This run uses the IHP SG13G2 PDK with a modified .lib file. The gates' delay, capacitance and power values were changed, so the results differ from those of the original IHP SG13G2. The other PDK files (.lef, .gds, wire RC) are unchanged.

**config.mk**
```make
export PLATFORM = ihp-sg13g2
export DESIGN_NAME = rs_encoder_16_8_flat
export DESIGN_NICKNAME = d
export VERILOG_FILES = /design/src/rtl/rs_gf256_pkg.sv /design/src/rtl/rs_encoder_16_8_if.sv /design/src/rtl/rs_enc_lfsr_16_8.sv /design/src/rtl/rs_encoder_16_8.sv /design/src/flat_wrapper.sv
export SDC_FILE = /design/constraint.sdc
export NUM_CORES = 1
export LEC_CHECK = 0
export ABC_CLOCK_PERIOD_IN_PS = 5300
export BUFFER_PORTS_ARGS = -buffer_cell sg13g2_buf_4
export CORE_ASPECT_RATIO = 1.25
export CORE_UTILIZATION = 40
export DETAILED_ROUTE_END_ITERATION = 8
export LIB_FILES = /design/modified/sg13g2_stdcell_typ_1p20V_25C.lib
export SLEW_MARGIN = 20
export SYNTH_ARGS = -nofsm -noshare
export SYNTH_HDL_FRONTEND = slang
export SYNTH_SLANG_ARGS = --single-unit
```
**constraint.sdc**
```tcl
create_clock -name clk -period 5.3 [get_ports clk]
set_input_delay 0.265 -clock clk [delete_from_list [all_inputs] [get_ports clk]]
set_output_delay 0.265 -clock clk [all_outputs]
set_load 0.02 [all_outputs]
```
**src/rtl/rs_gf256_pkg.sv**
```systemverilog
// GF(256) arithmetic shared by the RS(16,8) encoder and decoder chain (primitive polynomial 0x11D).
// GEN_POLY holds the low eight coefficients of g(x) = prod_{i=1..8} (x + alpha^i); the x^8 term is 1.
package rs_gf256_pkg;

  localparam int SYM_BW = 8;
  localparam int N_NUM  = 16;
  localparam int R_NUM  = 8;
  localparam logic [8:0] PRIM_POLY = 9'h11D;

  typedef logic [SYM_BW-1:0] sym_t;

  typedef enum logic {
    ST_DATA   = 1'b0,
    ST_PARITY = 1'b1
  } enc_state_e;

  function automatic sym_t gf_mul(input sym_t a, input sym_t b);
    sym_t acc;
    sym_t sh;
    acc = '0;
    sh  = a;
    for (int i = 0; i < SYM_BW; i++) begin
      if (b[i]) acc = acc ^ sh;
      sh = sh[SYM_BW-1] ? ({sh[SYM_BW-2:0], 1'b0} ^ PRIM_POLY[SYM_BW-1:0])
                        : {sh[SYM_BW-2:0], 1'b0};
    end
    return acc;
  endfunction

  // Expands the product of (x + alpha^i) one root at a time; coefficient k lives at [k*SYM_BW +: SYM_BW].
  function automatic logic [(R_NUM+1)*SYM_BW-1:0] calc_gen_poly();
    logic [(R_NUM+1)*SYM_BW-1:0] g;
    sym_t root;
    g = '0;
    g[SYM_BW-1:0] = sym_t'(1);
    root = sym_t'(1);
    for (int i = 1; i <= R_NUM; i++) begin
      root = gf_mul(root, sym_t'(2));
      for (int k = R_NUM; k >= 1; k--) begin
        g[k*SYM_BW +: SYM_BW] = g[(k-1)*SYM_BW +: SYM_BW] ^ gf_mul(g[k*SYM_BW +: SYM_BW], root);
      end
      g[0 +: SYM_BW] = gf_mul(g[0 +: SYM_BW], root);
    end
    return g;
  endfunction

  localparam logic [(R_NUM+1)*SYM_BW-1:0] GEN_POLY_FLAT = calc_gen_poly();

  localparam sym_t GEN_POLY [0:R_NUM-1] = '{
    GEN_POLY_FLAT[7:0],   GEN_POLY_FLAT[15:8],  GEN_POLY_FLAT[23:16], GEN_POLY_FLAT[31:24],
    GEN_POLY_FLAT[39:32], GEN_POLY_FLAT[47:40], GEN_POLY_FLAT[55:48], GEN_POLY_FLAT[63:56]
  };

endpackage

```
**src/rtl/rs_encoder_16_8_if.sv**
```systemverilog
// Message-in / codeword-out streams of the RS(16,8) encoder, plus the encoder FSM state for observation.
// Handshake: a symbol moves on a rising edge where valid && ready; once valid is high the source holds
// valid and data (and last/parity) unchanged until that edge, and ready may depend combinationally on valid.
interface rs_encoder_16_8_if #(
  parameter int SYM_BW = 8
) ();

  logic              in_valid;
  logic              in_ready;
  logic [SYM_BW-1:0] in_data;
  logic              out_valid;
  logic              out_ready;
  logic [SYM_BW-1:0] out_data;
  logic              out_last;
  logic              out_parity;
  rs_gf256_pkg::enc_state_e dbg_state;

  modport master (
    output in_valid, in_data, out_ready,
    input  in_ready, out_valid, out_data, out_last, out_parity, dbg_state
  );

  modport slave (
    input  in_valid, in_data, out_ready,
    output in_ready, out_valid, out_data, out_last, out_parity, dbg_state
  );

endinterface

```
**src/rtl/rs_enc_lfsr_16_8.sv**
```systemverilog
// Parity register of the RS(16,8) encoder: divides the message by g(x) as it streams in,
// then shifts the remainder out highest coefficient first.
module rs_enc_lfsr_16_8
  import rs_gf256_pkg::*;
(
  input  logic clk,
  input  logic rst,
  input  logic clear,
  input  logic update,
  input  logic shift,
  input  sym_t din,
  output sym_t par_top
);

  sym_t par_q [R_NUM];
  sym_t fb;

  assign fb      = din ^ par_q[R_NUM-1];
  assign par_top = par_q[R_NUM-1];

  // Shifting in zeros while the parity drains leaves the register clear for the next codeword.
  always_ff @(posedge clk) begin
    if (rst || clear) begin
      for (int j = 0; j < R_NUM; j++) par_q[j] <= '0;
    end else if (update) begin
      par_q[0] <= gf_mul(GEN_POLY[0], fb);
      for (int j = 1; j < R_NUM; j++) par_q[j] <= par_q[j-1] ^ gf_mul(GEN_POLY[j], fb);
    end else if (shift) begin
      par_q[0] <= '0;
      for (int j = 1; j < R_NUM; j++) par_q[j] <= par_q[j-1];
    end
  end

endmodule

```
**src/rtl/rs_encoder_16_8.sv**
```systemverilog
// Systematic RS(16,8) encoder: forwards 8 message symbols, then appends 8 parity symbols.
// Optional RS_ENC_ABORT_EN adds an abort input that discards the codeword in flight.
module rs_encoder_16_8 #(
  parameter int SYM_BW = 8,
  parameter int N_NUM  = 16,
  parameter int R_NUM  = 8
) (
  input logic clk,
  input logic rst,
`ifdef RS_ENC_ABORT_EN
  input logic abort,
`endif
  rs_encoder_16_8_if.slave bus
);

  import rs_gf256_pkg::enc_state_e;
  import rs_gf256_pkg::ST_DATA;
  import rs_gf256_pkg::ST_PARITY;

  localparam int         MSG_NUM  = N_NUM - R_NUM;
  localparam logic [2:0] MSG_LAST = 3'(MSG_NUM - 1);
  localparam logic [2:0] PAR_LAST = 3'(R_NUM - 1);

  enc_state_e        state_q, state_d;
  logic [2:0]        cnt_q, cnt_d;
  logic              free, in_ready, accept, emit, kill;
  logic              out_valid_q, out_last_q, out_parity_q;
  logic [SYM_BW-1:0] out_data_q;
  logic [SYM_BW-1:0] par_top;

`ifdef RS_ENC_ABORT_EN
  assign kill = abort;
`else
  assign kill = 1'b0;
`endif

  // The output register is free when empty or being drained this cycle.
  assign free     = !out_valid_q || bus.out_ready;
  assign in_ready = (state_q == ST_DATA) && free && !kill;
  assign accept   = bus.in_valid && in_ready;
  assign emit     = (state_q == ST_PARITY) && free && !kill;

  always_ff @(posedge clk) begin
    if (rst) begin
      state_q <= ST_DATA;
      cnt_q   <= '0;
    end else begin
      state_q <= state_d;
      cnt_q   <= cnt_d;
    end
  end

  always_comb begin
    state_d = state_q;
    cnt_d   = cnt_q;
    if (kill) begin
      state_d = ST_DATA;
      cnt_d   = '0;
    end else if (accept) begin
      cnt_d = cnt_q + 3'd1;
      if (cnt_q == MSG_LAST) begin
        state_d = ST_PARITY;
        cnt_d   = '0;
      end
    end else if (emit) begin
      cnt_d = cnt_q + 3'd1;
      if (cnt_q == PAR_LAST) begin
        state_d = ST_DATA;
        cnt_d   = '0;
      end
    end
  end

  always_ff @(posedge clk) begin
    if (rst) begin
      out_valid_q  <= 1'b0;
      out_data_q   <= '0;
      out_last_q   <= 1'b0;
      out_parity_q <= 1'b0;
    end else if (kill) begin
      out_valid_q <= 1'b0;
    end else if (accept) begin
      out_valid_q  <= 1'b1;
      out_data_q   <= bus.in_data;
      out_last_q   <= 1'b0;
      out_parity_q <= 1'b0;
    end else if (emit) begin
      out_valid_q  <= 1'b1;
      out_data_q   <= par_top;
      out_last_q   <= (cnt_q == PAR_LAST);
      out_parity_q <= 1'b1;
    end else if (bus.out_ready) begin
      out_valid_q <= 1'b0;
    end
  end

  rs_enc_lfsr_16_8 u_lfsr (
    .clk    (clk),
    .rst    (rst),
    .clear  (kill),
    .update (accept),
    .shift  (emit),
    .din    (bus.in_data),
    .par_top(par_top)
  );

  assign bus.in_ready   = in_ready;
  assign bus.out_valid  = out_valid_q;
  assign bus.out_data   = out_data_q;
  assign bus.out_last   = out_last_q;
  assign bus.out_parity = out_parity_q;
  assign bus.dbg_state  = state_q;

endmodule

```
**src/flat_wrapper.sv**
```systemverilog
// flat-port wrapper written by rule: the top's interface ports become plain ports
module rs_encoder_16_8_flat import rs_gf256_pkg::enc_state_e; import rs_gf256_pkg::ST_DATA; import rs_gf256_pkg::ST_PARITY;
#(
  parameter int SYM_BW = 8,
  parameter int N_NUM  = 16,
  parameter int R_NUM  = 8
)
  (clk, rst, bus_in_valid, bus_in_data, bus_out_ready, bus_in_ready, bus_out_valid, bus_out_data, bus_out_last, bus_out_parity, bus_dbg_state);
  rs_encoder_16_8_if #(.SYM_BW(SYM_BW)) bus_i ();
  input logic clk;
  input logic rst;
  input wire logic [$bits(bus_i.in_valid)-1:0] bus_in_valid;
  input wire logic [$bits(bus_i.in_data)-1:0] bus_in_data;
  input wire logic [$bits(bus_i.out_ready)-1:0] bus_out_ready;
  output wire logic [$bits(bus_i.in_ready)-1:0] bus_in_ready;
  output wire logic [$bits(bus_i.out_valid)-1:0] bus_out_valid;
  output wire logic [$bits(bus_i.out_data)-1:0] bus_out_data;
  output wire logic [$bits(bus_i.out_last)-1:0] bus_out_last;
  output wire logic [$bits(bus_i.out_parity)-1:0] bus_out_parity;
  output wire logic [$bits(bus_i.dbg_state)-1:0] bus_dbg_state;
  assign bus_i.in_valid = bus_in_valid;
  assign bus_i.in_data = bus_in_data;
  assign bus_i.out_ready = bus_out_ready;
  assign bus_in_ready = bus_i.in_ready;
  assign bus_out_valid = bus_i.out_valid;
  assign bus_out_data = bus_i.out_data;
  assign bus_out_last = bus_i.out_last;
  assign bus_out_parity = bus_i.out_parity;
  assign bus_dbg_state = bus_i.dbg_state;
  rs_encoder_16_8 #(.SYM_BW(SYM_BW), .N_NUM(N_NUM), .R_NUM(R_NUM)) u_core (.clk(clk), .rst(rst), .bus(bus_i));
endmodule
```
**ihp-sg13g2_excerpts/config.mk**
```make
# Some lines of ihp-sg13g2/config.mk
# A value set with ?= is a default, which the design's own settings replace.
export DONT_USE_CELLS += \
sg13g2_lgcp_1 \
sg13g2_sighold \
sg13g2_slgcp_1 \
sg13g2_dfrbp_2
export IO_PLACER_V ?= Metal2
export IO_PLACER_H ?= Metal3
export CORE_MARGIN ?= 17.5
export PLACE_DENSITY ?= 0.65
export MIN_ROUTING_LAYER    ?= Metal2
export MAX_ROUTING_LAYER    ?= Metal5
```
**ihp-sg13g2_excerpts/tech.lef**
```lef
# Some lines of ihp-sg13g2/lef/sg13g2_tech.lef
LAYER Metal1
  TYPE ROUTING ;
  DIRECTION HORIZONTAL ;
  PITCH 0.42 ;
  WIDTH 0.16 ;
END Metal1
LAYER Metal2
  TYPE ROUTING ;
  DIRECTION VERTICAL ;
  PITCH 0.48 ;
  WIDTH 0.20 ;
END Metal2
LAYER Metal3
  TYPE ROUTING ;
  DIRECTION HORIZONTAL ;
  PITCH 0.42 ;
  WIDTH 0.20 ;
END Metal3
LAYER Metal4
  TYPE ROUTING ;
  DIRECTION VERTICAL ;
  PITCH 0.48 ;
  WIDTH 0.20 ;
END Metal4
LAYER Metal5
  TYPE ROUTING ;
  DIRECTION HORIZONTAL ;
  PITCH 0.42 ;
  WIDTH 0.20 ;
END Metal5
# Some lines of ihp-sg13g2/lef/sg13g2_stdcell.lef
SITE CoreSite
  CLASS CORE ;
  SIZE 0.48 BY 3.78 ;
END CoreSite
```
**ihp-sg13g2_excerpts/setRC.tcl**
```tcl
# Some lines of ihp-sg13g2/setRC.tcl
# Resistance in kohm and capacitance in pF, per um of wire. Final timing uses extracted values instead.
set_layer_rc -layer Metal2 -resistance 2.53519E-03 -capacitance 1.69121E-04
set_layer_rc -layer Metal3 -resistance 1.54329E-03 -capacitance 1.82832E-04
set_layer_rc -layer Metal4 -resistance 6.31424E-04 -capacitance 1.66454E-04
set_layer_rc -layer Metal5 -resistance 6.84051E-04 -capacitance 8.57431E-05
set_wire_rc -signal -resistance 2.07259E-03 -capacitance 1.73072E-04
set_wire_rc -clock -resistance 2.48603E-03 -capacitance 1.44812E-04
```
**ihp-sg13g2_excerpts/modified/cells.lib**
```liberty
/* modified .lib (not the original values) */
/* An excerpt, not the whole library; the values are the modified ones that the flow read. It holds,
   for a selection of cell families, the type with the most total area after synthesis of run 1.
   Some cells of the worst setup path after synthesis of run 1 are included. Delay tables are given
   for some arcs of that path, cut to the rows and columns near its slews and loads. Where several
   tables fit an arc's edges, the slowest sets its delay; tables that set no delay on this path are
   left out. The other tables are samples, cut to their first index points. Everything else is left
   out. */
/* /design/modified/sg13g2_stdcell_typ_1p20V_25C.lib (modified) */
library (sg13g2_stdcell_typ_1p20V_25C) {
  delay_model : table_lookup;
  capacitive_load_unit (1,pf);
  leakage_power_unit : "1pW";
  time_unit : "1ns";
  voltage_unit : "1V";
  nom_voltage : 1.2;
  power_lut_template (POWER_7x7ds1) {
    variable_1 : input_transition_time;
    variable_2 : total_output_net_capacitance;
  }
  lu_table_template (TIMING_DELAY_7x7ds1) {
    variable_1 : input_net_transition;
    variable_2 : total_output_net_capacitance;
  }
  power_lut_template (passive_POWER_7x1ds1) {
    variable_1 : input_transition_time;
  }
  cell (sg13g2_a21oi_1) {
    area : 9.072;
    pin (Y) {
      direction : "output";
      function : "!((A1*A2)+B1)";
      timing () {
        related_pin : "A2";
        timing_sense : negative_unate;
        timing_type : combinational;
        cell_rise (TIMING_DELAY_7x7ds1) {
          index_1 ("0.0186, 0.0966");
          index_2 ("0.001, 0.0234");
          values ( \
            "0.0620884, 0.21069", \
            "0.0939307, 0.24819" \
          );
        }
      }
    }
    pin (A1) {
      direction : "input";
      capacitance : 0.00301392;
    }
    pin (A2) {
      direction : "input";
      capacitance : 0.00304949;
    }
    pin (B1) {
      direction : "input";
      capacitance : 0.00287829;
    }
  }
  cell (sg13g2_a22oi_1) {
    area : 10.8486;
    cell_leakage_power : 66.6552;
    pin (Y) {
      direction : "output";
      function : "!((A1*A2)+(B1*B2))";
    }
    pin (A1) {
      direction : "input";
      capacitance : 0.00310361;
    }
    pin (A2) {
      direction : "input";
      capacitance : 0.00309569;
    }
    pin (B1) {
      direction : "input";
      capacitance : 0.00303787;
    }
    pin (B2) {
      direction : "input";
      capacitance : 0.00301539;
    }
  }
  cell (sg13g2_and2_1) {
    area : 9.072;
    cell_leakage_power : 70.1811;
    pin (X) {
      direction : "output";
      function : "(A*B)";
      timing () {
        related_pin : "A";
        timing_sense : positive_unate;
        timing_type : combinational;
        cell_rise (TIMING_DELAY_7x7ds1) {
          index_1 ("0.0186, 0.0966");
          index_2 ("0.001, 0.0234, 0.039");
          values ( \
            "0.051712, 0.105364, 0.139452", \
            "0.07682, 0.131231, 0.16526" \
          );
        }
      }
    }
    pin (A) {
      direction : "input";
      capacitance : 0.00274596;
    }
    pin (B) {
      direction : "input";
      capacitance : 0.00273901;
    }
  }
  cell (sg13g2_buf_1) {
    area : 7.2576;
    cell_leakage_power : 95.9758;
    pin (X) {
      direction : "output";
      function : "A";
      timing () {
        related_pin : "A";
        timing_sense : positive_unate;
        timing_type : combinational;
        cell_rise (TIMING_DELAY_7x7ds1) {
          index_1 ("0.0186, 0.0966");
          index_2 ("0.001, 0.0234, 0.039");
          values ( \
            "0.0422458, 0.0980178, 0.135057", \
            "0.0705282, 0.126844, 0.163944" \
          );
        }
      }
    }
    pin (A) {
      direction : "input";
      capacitance : 0.00194652;
    }
  }
  cell (sg13g2_dfrbpq_1) {
    area : 48.9888;
    cell_leakage_power : 382.887;
    pin (Q) {
      direction : "output";
      function : "IQ";
      timing () {
        related_pin : "CLK";
        timing_sense : non_unate;
        timing_type : rising_edge;
        cell_rise (TIMING_DELAY_7x7ds1) {
          index_1 ("0.0186, 0.0966, 0.174");
          index_2 ("0.001, 0.0234");
          values ( \
            "0.165691, 0.234849", \
            "0.205516, 0.275284", \
            "0.232725, 0.302365" \
          );
        }
      }
    }
    pin (CLK) {
      direction : "input";
      capacitance : 0.00249271;
      internal_power () {
        rise_power (passive_POWER_7x1ds1) {
          index_1 ("0.0186, 0.0966, 0.174");
          values ( \
            "0.00839557, 0.00810198, 0.00812204" \
          );
        }
      }
    }
    pin (D) {
      direction : "input";
      capacitance : 0.00127766;
    }
    pin (RESET_B) {
      direction : "input";
      capacitance : 0.00457799;
    }
    ff (IQ,IQN) {
      clear : "RESET_B'";
      clocked_on : "CLK";
      next_state : "D";
    }
  }
  cell (sg13g2_inv_1) {
    area : 5.4432;
    cell_leakage_power : 52.2927;
    pin (Y) {
      direction : "output";
      function : "!(A)";
      timing () {
        related_pin : "A";
        timing_sense : negative_unate;
        timing_type : combinational;
        cell_rise (TIMING_DELAY_7x7ds1) {
          index_1 ("0.0186, 0.0966, 0.174");
          index_2 ("0.001, 0.0234");
          values ( \
            "0.0230325, 0.0950845", \
            "0.0446134, 0.142664", \
            "0.0553944, 0.180354" \
          );
        }
      }
    }
    pin (A) {
      direction : "input";
      capacitance : 0.00266673;
    }
  }
  cell (sg13g2_mux2_1) {
    area : 18.144;
    cell_leakage_power : 157.657;
    pin (X) {
      direction : "output";
      function : "(!S*A0)+(S*A1)";
      timing () {
        related_pin : "S";
        timing_sense : negative_unate;
        timing_type : combinational;
        when : "(A0 * !A1)";
        cell_fall (TIMING_DELAY_7x7ds1) {
          index_1 ("0.174, 0.3294");
          index_2 ("0.001, 0.0234");
          values ( \
            "0.278303, 0.37318", \
            "0.322246, 0.417259" \
          );
        }
      }
    }
    pin (A0) {
      direction : "input";
      capacitance : 0.0025303;
    }
    pin (A1) {
      direction : "input";
      capacitance : 0.002625;
    }
    pin (S) {
      direction : "input";
      capacitance : 0.00459578;
    }
  }
  cell (sg13g2_nand2_1) {
    area : 7.2576;
    cell_leakage_power : 51.9972;
    pin (Y) {
      direction : "output";
      function : "!(A*B)";
      timing () {
        related_pin : "A";
        timing_sense : negative_unate;
        timing_type : combinational;
        cell_rise (TIMING_DELAY_7x7ds1) {
          index_1 ("0.0186, 0.0966, 0.174");
          index_2 ("0.001, 0.0234, 0.039");
          values ( \
            "0.0215821, 0.0825173, 0.123591", \
            "0.0415203, 0.123037, 0.165576", \
            "0.0514703, 0.155143, 0.202762" \
          );
        }
      }
    }
    pin (A) {
      direction : "input";
      capacitance : 0.00230874;
    }
    pin (B) {
      direction : "input";
      capacitance : 0.0023825;
    }
  }
  cell (sg13g2_nor2_1) {
    area : 7.2576;
    cell_leakage_power : 67.168;
    pin (Y) {
      direction : "output";
      function : "!(A+B)";
      timing () {
        related_pin : "A";
        timing_sense : negative_unate;
        timing_type : combinational;
        cell_rise (TIMING_DELAY_7x7ds1) {
          index_1 ("0.0186, 0.0966, 0.174");
          index_2 ("0.001, 0.0234, 0.039");
          values ( \
            "0.0423674, 0.174646, 0.265323", \
            "0.0662667, 0.20608, 0.297062", \
            "0.0792527, 0.233508, 0.32565" \
          );
        }
      }
      internal_power () {
        related_pin : "B";
        rise_power (POWER_7x7ds1) {
          index_1 ("0.0186, 0.0966, 0.174");
          index_2 ("0.001, 0.0234");
          values ( \
            "0.0023832, 0.00282896", \
            "0.0022942, 0.00255872", \
            "0.00245861, 0.00253512" \
          );
        }
      }
    }
    pin (A) {
      direction : "input";
      capacitance : 0.0031319;
    }
    pin (B) {
      direction : "input";
      capacitance : 0.00300663;
    }
  }
  cell (sg13g2_o21ai_1) {
    area : 9.072;
    cell_leakage_power : 55.7216;
    pin (Y) {
      direction : "output";
      function : "!((A1+A2)*B1)";
      timing () {
        related_pin : "A1";
        timing_sense : negative_unate;
        timing_type : combinational;
        cell_rise (TIMING_DELAY_7x7ds1) {
          index_1 ("0.0186, 0.0966, 0.174");
          index_2 ("0.001, 0.0234");
          values ( \
            "0.0554784, 0.18561", \
            "0.0791391, 0.212507", \
            "0.0945237, 0.235525" \
          );
        }
      }
    }
    pin (A1) {
      direction : "input";
      capacitance : 0.00306811;
    }
    pin (A2) {
      direction : "input";
      capacitance : 0.00303995;
    }
    pin (B1) {
      direction : "input";
      capacitance : 0.00292076;
    }
  }
  cell (sg13g2_or3_1) {
    area : 12.7008;
    cell_leakage_power : 62.1807;
    pin (X) {
      direction : "output";
      function : "(A+B+C)";
      timing () {
        related_pin : "A";
        timing_sense : positive_unate;
        timing_type : combinational;
        cell_rise (TIMING_DELAY_7x7ds1) {
          index_1 ("0.0186, 0.0966, 0.174");
          index_2 ("0.001, 0.0234");
          values ( \
            "0.0936068, 0.191686", \
            "0.152891, 0.251542", \
            "0.193197, 0.293431" \
          );
        }
      }
    }
    pin (A) {
      direction : "input";
      capacitance : 0.0022051;
    }
    pin (B) {
      direction : "input";
      capacitance : 0.00214849;
    }
    pin (C) {
      direction : "input";
      capacitance : 0.00204262;
    }
  }
  cell (sg13g2_tiehi) {
    area : 7.2576;
    cell_leakage_power : 52.2595;
    pin (L_HI) {
      direction : "output";
      function : "1";
    }
  }
  cell (sg13g2_xnor2_1) {
    area : 14.5152;
    cell_leakage_power : 151.918;
    pin (Y) {
      direction : "output";
      function : "!(A^B)";
      timing () {
        related_pin : "B";
        timing_sense : positive_unate;
        timing_type : combinational;
        when : "A";
        cell_fall (TIMING_DELAY_7x7ds1) {
          index_1 ("0.0186, 0.0966");
          index_2 ("0.001, 0.0234, 0.039");
          values ( \
            "0.0978383, 0.221938, 0.308464", \
            "0.141383, 0.268765, 0.35559" \
          );
        }
      }
      timing () {
        related_pin : "B";
        timing_sense : non_unate;
        timing_type : combinational;
        cell_rise (TIMING_DELAY_7x7ds1) {
          index_1 ("0.0186, 0.0966, 0.174, 0.3294, 0.6408");
          index_2 ("0.001, 0.0234, 0.039");
          values ( \
            "0.0641104, 0.245086, 0.367517", \
            "0.102597, 0.294063, 0.416889", \
            "0.126734, 0.340676, 0.464819", \
            "0.159403, 0.422277, 0.55788", \
            "0.203773, 0.547355, 0.713052" \
          );
        }
      }
      internal_power () {
        related_pin : "B";
        rise_power (POWER_7x7ds1) {
          index_1 ("0.0186, 0.0966, 0.174");
          index_2 ("0.001, 0.0234, 0.039");
          values ( \
            "0.0093865, 0.00934749, 0.00913453", \
            "0.00898861, 0.00917464, 0.00912944", \
            "0.0089952, 0.00919109, 0.0091262" \
          );
        }
      }
    }
    pin (A) {
      direction : "input";
      capacitance : 0.00584666;
    }
    pin (B) {
      direction : "input";
      capacitance : 0.00529184;
    }
  }
}
```
# results with the modified .lib
The excerpt's cells in the synthesized netlist of run 1
- cells by type (library cell ; number ; area (um^2)):
    dfrbpq_1 ; 79 ; 3870.1
    xnor2_1 ; 71 ; 1030.6
    nor2_1 ; 64 ; 464.5
    o21ai_1 ; 42 ; 381.0
    a22oi_1 ; 25 ; 271.2
    a21oi_1 ; 26 ; 235.9
    mux2_1 ; 13 ; 235.9
    buf_1 ; 31 ; 225.0
    nand2_1 ; 28 ; 203.2
    inv_1 ; 19 ; 103.4
    or3_1 ; 7 ; 88.9
    and2_1 ; 9 ; 81.6
    tiehi ; 1 ; 7.3
    types not in the excerpt (17) ; 116 ; 1360.8
    all cells ; 531 ; 8559.4

Cell delays on the worst setup path before layout of run 1
Ideal clock, no wire load.
- path type: input -> register
- input arrival: 0.2650 ns
- arcs (library cell ; arc ; edge in and out ; input slew (ns) ; load (pF) ; arc delay (ns)):
    xnor2_1 ; B->Y ; fall->rise ; 0.0000 ; 0.0298 ; 0.2835
    xnor2_1 ; B->Y ; rise->rise ; 0.3692 ; 0.0330 ; 0.5242
    xnor2_1 ; B->Y ; rise->rise ; 0.4652 ; 0.0105 ; 0.3054
    mux2_1 ; S->X ; rise->fall ; 0.2524 ; 0.0053 ; 0.3186
    xnor2_1 ; B->Y ; fall->fall ; 0.0614 ; 0.0030 ; 0.1330
    a21oi_1 ; A2->Y ; fall->rise ; 0.0563 ; 0.0013 ; 0.0793
- arrival: 1.9090 ns
- data required time: 5.1682 ns
- setup slack: 3.2593 ns

# results with the modified .lib
==> results.sh, run 1 <==
export IMPL_status="complete, but fails checks"
export IMPL_violations="max-fanout violations"
export IMPL_tapCellCount=0
export IMPL_cts_buffers=17
export IMPL_postRouteAntennaNets=0
export IMPL_wl_per_cell_um=26.0
export IMPL_hp_class="input pin to register"
export IMPL_leakage_nw=624
export IMPL_clk_pin_slew_ns=0.02
export IMPL_htree_num_levels=4
export IMPL_multi_input_area_um2=4260
export IMPL_final_period_utilization=0.561
export IMPL_cts_tree="built"
export IMPL_p_total_mw=2.41
export IMPL_worstSetupPathType="register to register"
export IMPL_final_layout_size_suffix_gt1_frac=0.0639
export IMPL_netlist_instances=531
export IMPL_arrival_ns=3.07
export IMPL_wirelength_um=17100
export IMPL_rsz0062_at_grt="no"
export IMPL_worstReg2RegStart="u_core.u_lfsr.par_q[1][24]"
export IMPL_fin_skew_ns=0.00472
export IMPL_final_nets=670
export IMPL_crit_chain="xnor2_1, xnor2_1, xnor2_1, mux2_1, xnor2_1, a21oi_1"
export IMPL_cts_setup_buffers=0
export IMPL_drv_fanout=1
export IMPL_ioPinCount=25
export IMPL_crit_path_start="u_core.u_lfsr.par_q[1][24]"
export IMPL_internal_power_mw=1.63
export IMPL_place_gp_congestion=0.465
export IMPL_cpPeakStageDelay_ns=0.78
export IMPL_p_sw_frac=0.321
export IMPL_worst_hold_slack_ns=0.183
export IMPL_vias_per_cell=5.92
export IMPL_die_h_um=199
export IMPL_antenna_cells=0
export IMPL_clockBufferDepth=2
export IMPL_rows=42
export IMPL_area_growth_pct=19.5
export IMPL_synth_seq_cells=79
export IMPL_drc=0
export IMPL_place_area_um2=9470
export IMPL_min_period_ns=2.97
export IMPL_crit_required_ns=5.40
export IMPL_maxSlewViolCount=0
export IMPL_cts_hold_buf=0
export IMPL_maxCapViolCount=0
export IMPL_synth_cell_type_count=30
export IMPL_max_freq_mhz=337
export IMPL_antenna_found_initial=0
export IMPL_avgSynthCellArea_um2=16.1
export IMPL_register_area_um2=3870
export IMPL_p_per_area_nw_per_um2=235
export IMPL_ys_top_cells_by_area="dfrbpq_1, xnor2_1, nor2_1, xor2_1, o21ai_1"
export IMPL_vdd_drop_max_mv=5.25
export IMPL_dp_slack_ns=2.26
export IMPL_worstSetupStartpointType="register"
export IMPL_dieArea_um2=32900
export IMPL_clock_power_share=0.235
export IMPL_hpwlAfterDp_um=13300
export IMPL_power_frac_seq=0.346
export IMPL_critPathMaxFanout=8
export IMPL_final_cell_mix="dfrbpq_1, tiehi, xnor2_1, nor2_1, buf_1"
export IMPL_via_count=3888
export IMPL_cts_resized=0
export IMPL_setup_ws_ns=2.33
export IMPL_initial_utilization=0.413
export IMPL_grt_pass1_vias=3963
export IMPL_syn_cell_area_um2=8560
export IMPL_clock_latency_ns=0.23
export IMPL_p_sw_mw=0.772
export IMPL_instances_no_fill=657
export IMPL_dp_cells=639
export IMPL_yosysWarnings=1
export IMPL_grtUsageTotal=0.0733
export IMPL_grt_pass1_wl_um=26900
export IMPL_setup_violations=0
export IMPL_fin_util=0.493
export IMPL_grt_max_degree=17
export IMPL_relSlewSlack=0.685
export IMPL_combPwrFrac=0.419
export IMPL_worstMarginPinSlew_ns=0.790
export IMPL_design_area_um2=10200
export IMPL_cts_root_buf="buf_8"
export IMPL_tns_ns=0
export IMPL_overflow=0
export IMPL_fp_dieW_um=166
export IMPL_synth_top_area_frac=0.452
export IMPL_fill_cells=1193
export IMPL_yosys_area_top_type="dfrbpq_1"
export IMPL_min_from="rst"
export IMPL_yosysSeqAreaShare=0.452
export IMPL_core_area_um2=20700
export IMPL_crit_path_top_delay_cell="xnor2_1"
export IMPL_io_buffers=24
export IMPL_drtIter0Drc=183
export IMPL_dr_pass1_iters=4
export IMPL_critPathCaptureType="register"
export IMPL_hold_viol_final=0
export IMPL_cts_sinks=79
export IMPL_timing_critical_path_mode_cell="xnor2_1"
Yosys cell counts:
library cell   instances
nand2_1               28
nand3_1                9
buf_2                  1
inv_1                 19
a21oi_1               26
nor2_1                64
nor4_1                 2
o21ai_1               42
tiehi                  1
xor2_1                30
a21o_1                 6
a22oi_1               25
and2_1                 9
and3_1                 6
buf_1                 31
a221oi_1               6
dlygate4sd2_1          3
or3_1                  7
nand3b_1               6
mux2_1                13
nor2_2                 1
nand4_1                2
dfrbpq_1              79
nor2b_1                3
xnor2_1               71
nand2b_1               1
and4_1                 1
or2_1                  4
buf_4                  3
nor3_1                32
worst max-delay path: cells and delay by family (launching register included):
kind	cells	cell delay [ns]
xor+xnor	4	2.16
compound gates	1	0.09
flops	1	0.21
mux	1	0.38
routing by layer:
| metal | vias up | track usage | routed length, um |
|---|---|---|---|
| Metal3 | 89 | 0.104 | 6950 |
| Metal4 | 0 | 0.00252 | 550 |
| Metal1 | 2032 | - | - |
| Metal2 | 1767 | 0.199 | 9590 |
| Metal5 | - | 0 | 0 |
final timing paths:
path | slack (ns) | to | cells after the start
worst max-delay path | 2.33 | u_core.u_lfsr.par_q[1][25] | 6
worst min register to register | 0.29 | u_core.u_lfsr.par_q[0][27] | 2
worst min-delay path | 0.18 | u_core.bus.out_data[3] | 2
worst max register to register | 2.33 | u_core.u_lfsr.par_q[1][25] | 6
sequential cells by signal, indices dropped and copies added (netlist names):
| signal | flops |
|---|---|
| u_core.bus.out_data | 8 |
| u_core.bus.dbg_state | 1 |
| u_core.u_lfsr.par_q | 64 |
| u_core.cnt_q | 3 |
| u_core.bus.out_last | 1 |
| u_core.bus.out_parity | 1 |
| u_core.bus.out_valid | 1 |
logic make-up after synthesis:
family,Yosys count,share of synthesized area
AND/OR/NAND/NOR,175,0.176
flip-flops,79,0.452
multiplexers,13,0.0276
AO/OA/AOI/OAI,105,0.123
buffers and inverters,57,0.0496
other,1,0.000848
XOR/XNOR,101,0.171
cell type report:
type | count | share of cell area
Inverter | 19 | 0.0101
Multi-Input combinational cell | 394 | 0.416
Clock buffer | 17 | 0.0733
Sequential cell | 79 | 0.378
Clock inverter | 1 | 0.000532
Tie cell | 79 | 0.0561
Timing Repair Buffer | 68 | 0.0653
power groups by stage:
| stage | Clock, mW | Sequential, mW | Combinational (mW) |
|---|---|---|---|
| after global placement | 0 | 0.834 | 0.979 |
| after CTS | 0.578 | 0.833 | 1.00 |
| after floorplan | 0 | 0.814 | 0.789 |
| after detailed placement | 0 | 0.836 | 0.991 |
| after global routing | 0.600 | 0.843 | 1.09 |
| final | 0.566 | 0.833 | 1.01 |
Note: power is estimated with default switching activity, not from simulation.
==> inputs of run 2 (changes only) <==
--- a/config.mk
+++ b/config.mk
@@ -5,7 +5,7 @@
 export SDC_FILE = /design/constraint.sdc
 export NUM_CORES = 1
 export LEC_CHECK = 0
-export ABC_CLOCK_PERIOD_IN_PS = 5300
+export ABC_CLOCK_PERIOD_IN_PS = 2980
 export BUFFER_PORTS_ARGS = -buffer_cell sg13g2_buf_4
 export CORE_ASPECT_RATIO = 1.25
 export CORE_UTILIZATION = 40
==> constraint.sdc (replaced) <==
create_clock -name clk -period 2.98 [get_ports clk]
set_input_delay 0.149 -clock clk [delete_from_list [all_inputs] [get_ports clk]]
set_output_delay 0.149 -clock clk [all_outputs]
set_load 0.02 [all_outputs]
# results with the modified .lib
==> run 2 against run 1 <==
Against the previous run: the flow still finishes with violations (max-fanout violations); first-iteration DRC count up 2.2%; worst setup slack got worse by 1.8 ns; sequential power grew 78%; wire length increased by 1.9%; utilization is 0.36 points higher; count of clock-buffer cells in the layout is the same; final area grew 0.73%; critical endpoint is now u_core.u_lfsr.par_q[1][22]; via count grew 1.3%; combinational power rose by 76%; clock power increased by 78%; sequential cell count stayed put; highest routed layer is now Metal5; global-route usage up 0.26 points.
==> results.sh, run 2 (same netlist as run 1, synthesis figures left out) <==
export IMPL_register_area_um2=3870
export IMPL_grt_pass1_wl_um=28000
export IMPL_antenna_found_initial=0
export IMPL_gr_max_usage_layer="Metal2"
export IMPL_final_cell_mix="dfrbpq_1, tiehi, xnor2_1, nor2_1, buf_1"
export IMPL_grt_max_degree=17
export IMPL_tns_ns=0
export IMPL_place_area_um2=9550
export IMPL_relSlewSlack=0.739
export IMPL_drc=0
export IMPL_internal_power_mw=2.91
export IMPL_worstReg2RegStart="u_core.u_lfsr.par_q[1][28]"
export IMPL_regToRegEndpoint="u_core.u_lfsr.par_q[1][22]"
export IMPL_hp_class="input pin to register"
export IMPL_tapCellCount=0
export IMPL_metal3_usage=0.103
export IMPL_maxSlewViolCount=0
export IMPL_power_frac_seq=0.347
export IMPL_worstSetupStartpointType="register"
export IMPL_initial_utilization=0.413
export IMPL_worstSetupPathType="register to register"
export IMPL_grt_use_metal4=0.00364
export IMPL_arrival_ns=2.57
export IMPL_ioPinCount=25
export IMPL_clock_latency_ns=0.23
export IMPL_status="complete, but fails checks"
export IMPL_wirelength_um=17400
export IMPL_hpwlAfterDp_um=13700
export IMPL_rsz0062_at_grt="no"
export IMPL_cts_root_buf="buf_8"
export IMPL_setup_violations=0
export IMPL_clockBufferDepth=2
export IMPL_crit_chain="xnor2_1, xnor2_1, xnor2_1, mux2_1, xnor2_1, a21oi_1"
export IMPL_cts_hold_buf=0
export IMPL_hold_viol_final=0
export IMPL_cp_depth=6
export IMPL_wl_per_cell_um=26.1
export IMPL_drtIter0Drc=187
export IMPL_leakage_nw=615
export IMPL_dr_pass1_iters=4
export IMPL_p_per_area_nw_per_um2=415
export IMPL_io_buffers=24
export IMPL_overflow=0
export IMPL_crit_path_top_delay_cell="xnor2_1"
export IMPL_multi_input_area_um2=4260
export IMPL_critPathMaxFanout=7
export IMPL_cts_resized=0
export IMPL_vdd_drop_max_mv=7.61
export IMPL_grtUsageTotal=0.0759
export IMPL_critPathCaptureType="register"
export IMPL_min_period_ns=2.47
export IMPL_postRouteAntennaNets=0
export IMPL_worst_hold_slack_ns=0.102
export IMPL_cts_setup_buffers=0
export IMPL_timing_critical_path_mode_cell="xnor2_1"
export IMPL_metal2_usage=0.212
export IMPL_final_period_utilization=0.828
export IMPL_combPwrFrac=0.416
export IMPL_fin_util=0.497
export IMPL_cts_sinks=79
export IMPL_clock_power_share=0.237
export IMPL_rows=42
export IMPL_top_register="u_core.u_lfsr.par_q"
export IMPL_crit_family="XOR/XNOR gates"
export IMPL_place_gp_congestion=0.466
export IMPL_r2r_cells=6
export IMPL_hold_depth=3
export IMPL_p_sw_mw=1.36
export IMPL_cts_buffers=17
export IMPL_crit_path_start="u_core.u_lfsr.par_q[1][28]"
export IMPL_drv_fanout=1
export IMPL_dieArea_um2=32900
export IMPL_htree_num_levels=4
export IMPL_core_area_um2=20700
export IMPL_maxCapViolCount=0
export IMPL_cpPeakStageDelay_ns=0.69
export IMPL_fin_skew_ns=0.00782
export IMPL_max_freq_mhz=405
export IMPL_die_h_um=199
export IMPL_r2r_setup_slack_ns=0.51
export IMPL_worstMarginPinSlew_ns=0.654
export IMPL_fill_cells=1221
export IMPL_antenna_cells=0
export IMPL_cts_tree="built"
export IMPL_final_nets=680
export IMPL_final_layout_size_suffix_gt1_frac=0.0645
export IMPL_grt_pass1_vias=4102
export IMPL_largest_reg_flops=64
export IMPL_vias_per_cell=5.90
export IMPL_design_area_um2=10300
export IMPL_crit_end="u_core.u_lfsr.par_q[1][22]"
export IMPL_crit_buf_inv=0
export IMPL_p_sw_frac=0.319
export IMPL_fp_dieW_um=166
export IMPL_via_count=3938
export IMPL_violations="max-fanout violations"
export IMPL_clk_pin_slew_ns=0.02
export IMPL_area_growth_pct=20.3
export IMPL_crit_required_ns=3.08
run 2: stage by stage:
step / instances / power, mW / worst slack [ns]
6_report: 667 / 4.27 / 0.512
5_1_grt: 667 / 4.53 / 0.352
4_1_cts: 667 / 4.29 / 0.550
3_5_place_dp: 649 / 3.25 / 0.556
3_3_place_gp: 649 / 3.23 / 0.601
2_1_floorplan: 609 / 2.85 / 0.959
run 2: tightest hold or removal path, delay by kind of cell:
| kind | cells | cell delay, ns |
|---|---|---|
| buf+inv | 1 | 0.05 |
| compound gates | 1 | 0.05 |
| simple gates | 1 | 0.03 |
run 2: final cells by class:
type,instances,area share
Clock buffer,17,0.0727
Clock inverter,1,0.000528
Inverter,19,0.0100
Multi-Input combinational cell,394,0.413
Sequential cell,79,0.376
Tie cell,79,0.0557
Timing Repair Buffer,78,0.0720
run 2: worst min path at each step:
| stage | from | endpoint | slack [ns] |
|---|---|---|---|
| floorplan | bus_in_data[1] | u_core.bus.out_data[1] | 0.27 |
| global placement | u_core.u_lfsr.par_q[1][16] | u_core.u_lfsr.par_q[1][16] | 0.29 |
| detailed placement | u_core.u_lfsr.par_q[0][9] | u_core.u_lfsr.par_q[0][9] | 0.29 |
| CTS | bus_in_data[1] | u_core.bus.out_data[1] | 0.09 |
| global route | bus_in_data[3] | u_core.bus.out_data[3] | 0.1 |
| finish | bus_in_data[1] | u_core.bus.out_data[1] | 0.10 |
run 2: per-layer routing:
layer,part of all wire,wire length (um)
Metal4,0.042,725
Metal2,0.56,9740
Metal5,0.000057,1
Metal3,0.40,6950
run 2: power groups by stage:
stage,clock network [mW],logic [mW],registers [mW]
floorplan,0,1.40,1.45
global placement,0,1.75,1.48
detailed placement,0,1.76,1.49
CTS,1.03,1.78,1.48
global route,1.07,1.95,1.50
finish,1.01,1.78,1.48
==> inputs of run 3 (changes only) <==
--- a/config.mk
+++ b/config.mk
@@ -5,7 +5,7 @@
 export SDC_FILE = /design/constraint.sdc
 export NUM_CORES = 1
 export LEC_CHECK = 0
-export ABC_CLOCK_PERIOD_IN_PS = 2980
+export ABC_CLOCK_PERIOD_IN_PS = 2550
 export BUFFER_PORTS_ARGS = -buffer_cell sg13g2_buf_4
 export CORE_ASPECT_RATIO = 1.25
 export CORE_UTILIZATION = 40
==> constraint.sdc (replaced) <==
create_clock -name clk -period 2.55 [get_ports clk]
set_input_delay 0.1275 -clock clk [delete_from_list [all_inputs] [get_ports clk]]
set_output_delay 0.1275 -clock clk [all_outputs]
set_load 0.02 [all_outputs]
# results with the modified .lib
==> run 3 against run 2 <==
Against the previous run: utilization is 0.061 points higher; clock power is 16% higher; global-route usage barely moved; count of clock-buffer cells in the layout did not move; sequential cell count is the same; via count is 1.5% higher; register-to-register slack is essentially flat; the run still ends with max-fanout violations unresolved; critical path depth grew 1; critical endpoint is now u_core.u_lfsr.par_q[1][28].
==> results.sh, run 3 (same netlist as run 1, synthesis figures left out) <==
export IMPL_initial_utilization=0.413
export IMPL_multi_input_area_um2=4260
export IMPL_critPathMaxFanout=6
export IMPL_place_gp_congestion=0.473
export IMPL_worstSetupPathType="register to register"
export IMPL_tapCellCount=0
export IMPL_vdd_drop_max_mv=8.90
export IMPL_vias_per_cell=5.97
export IMPL_clock_latency_ns=0.24
export IMPL_hp_class="input pin to register"
export IMPL_core_area_um2=20700
export IMPL_crit_required_ns=2.66
export IMPL_hold_viol_final=0
export IMPL_final_nets=682
export IMPL_p_per_area_nw_per_um2=485
export IMPL_wirelength_um=17500
export IMPL_max_freq_mhz=489
export IMPL_clk_pin_slew_ns=0.02
export IMPL_cts_setup_buffers=0
export IMPL_maxSlewViolCount=0
export IMPL_grt_pass1_vias=4064
export IMPL_dp_slack_ns=0.527
export IMPL_grt_max_degree=17
export IMPL_overflow=0
export IMPL_top_register="u_core.u_lfsr.par_q"
export IMPL_worst_hold_slack_ns=0.0398
export IMPL_arrival_ns=2.15
export IMPL_postRouteAntennaNets=0
export IMPL_final_layout_size_suffix_gt1_frac=0.0628
export IMPL_min_period_ns=2.05
export IMPL_worstSetupStartpointType="register"
export IMPL_area_growth_pct=20.5
export IMPL_grt_pass1_wl_um=27800
export IMPL_drv_fanout=1
export IMPL_cts_buffers=17
export IMPL_relSlewSlack=0.780
export IMPL_fin_util=0.498
export IMPL_register_area_um2=3870
export IMPL_leakage_nw=614
export IMPL_setup_violations=0
export IMPL_cts_resized=0
export IMPL_dr_pass1_iters=4
export IMPL_wl_per_cell_um=26.1
export IMPL_ioPinCount=25
export IMPL_critPathCaptureType="register"
export IMPL_cts_hold_buf=0
export IMPL_setup_ws_ns=0.505
export IMPL_cts_tree="built"
export IMPL_antenna_found_initial=0
export IMPL_via_count=3997
export IMPL_tns_ns=0
export IMPL_rows=42
export IMPL_status="complete, but fails checks"
export IMPL_rsz0062_at_grt="no"
export IMPL_largest_reg_flops=64
export IMPL_clockBufferDepth=2
export IMPL_cts_root_buf="buf_8"
export IMPL_grtUsageTotal=0.0759
export IMPL_drc=0
export IMPL_hpwlAfterDp_um=13700
export IMPL_final_period_utilization=0.802
export IMPL_worstMarginPinSlew_ns=0.552
export IMPL_io_buffers=24
export IMPL_fp_dieW_um=166
export IMPL_dieArea_um2=32900
export IMPL_fill_cells=1214
export IMPL_drtIter0Drc=308
export IMPL_antenna_cells=0
export IMPL_cts_sinks=79
export IMPL_die_h_um=199
export IMPL_final_cell_mix="dfrbpq_1, tiehi, xnor2_1, nor2_1, buf_1"
export IMPL_fin_skew_ns=0.0202
export IMPL_violations="max-fanout violations"
export IMPL_maxCapViolCount=0
export IMPL_htree_num_levels=4
[run 3: cell types whose count changed in the layout (fill, tap and decap cells not counted)]
cell   change
buf_1      +3
buf_2      -1
[run 3: final timing paths]
path | start | end | slack (ns) | depth (start not counted)
max reg2reg | u_core.u_lfsr.par_q[1][25] | u_core.u_lfsr.par_q[1][28] | 0.50 | 7
max | u_core.u_lfsr.par_q[1][25] | u_core.u_lfsr.par_q[1][28] | 0.50 | 7
min reg2reg | u_core.u_lfsr.par_q[1][16] | u_core.u_lfsr.par_q[1][16] | 0.30 | 2
min | rst | u_core.bus.out_parity | 0.04 | 2
[run 3: layout make-up]
| cell class | instances | area share |
|---|---|---|
| repair buffers | 80 | 0.0732 |
| clock inverters | 1 | 0.000528 |
| clock buffers | 17 | 0.0726 |
| inverters | 19 | 0.0100 |
| tie cells | 79 | 0.0556 |
| flip-flops and latches | 79 | 0.375 |
| multi-input cells | 394 | 0.413 |
[run 3: power breakdown]
| group | switching, mW | internal [mW] |
|---|---|---|
| Sequential | 0.152 | 1.58 |
| Combinational | 1.09 | 1.01 |
| Clock | 0.363 | 0.811 |
| Total | 1.61 | 3.40 |
[run 3: worst max-delay path, stage by stage, from the launching register on]
cell	delay [ns]
dfrbpq_1	0.22
xor2_1	0.28
buf_1	0.20
xor2_1	0.34
xnor2_1	0.29
mux2_1	0.33
a221oi_1	0.18
nor2_1	0.07
[run 3: through the flow]
step | std cells | power (mW) | area (um2)
2_1_floorplan | 609 | 3.33 | 9130
4_1_cts | 669 | 5.03 | 10300
3_3_place_gp | 651 | 3.80 | 9560
6_report | 669 | 5.01 | 10300
5_1_grt | 669 | 5.31 | 10300
3_5_place_dp | 651 | 3.82 | 9560
[run 3: routing by layer]
layer	routed length, um	share of wire	track usage	up-vias
Metal1	-	-	-	2052
Metal2	9450	0.54	0.212	1808
Metal5	33	0.0019	0	-
Metal3	6920	0.40	0.105	132
Metal4	1080	0.062	0.00126	5
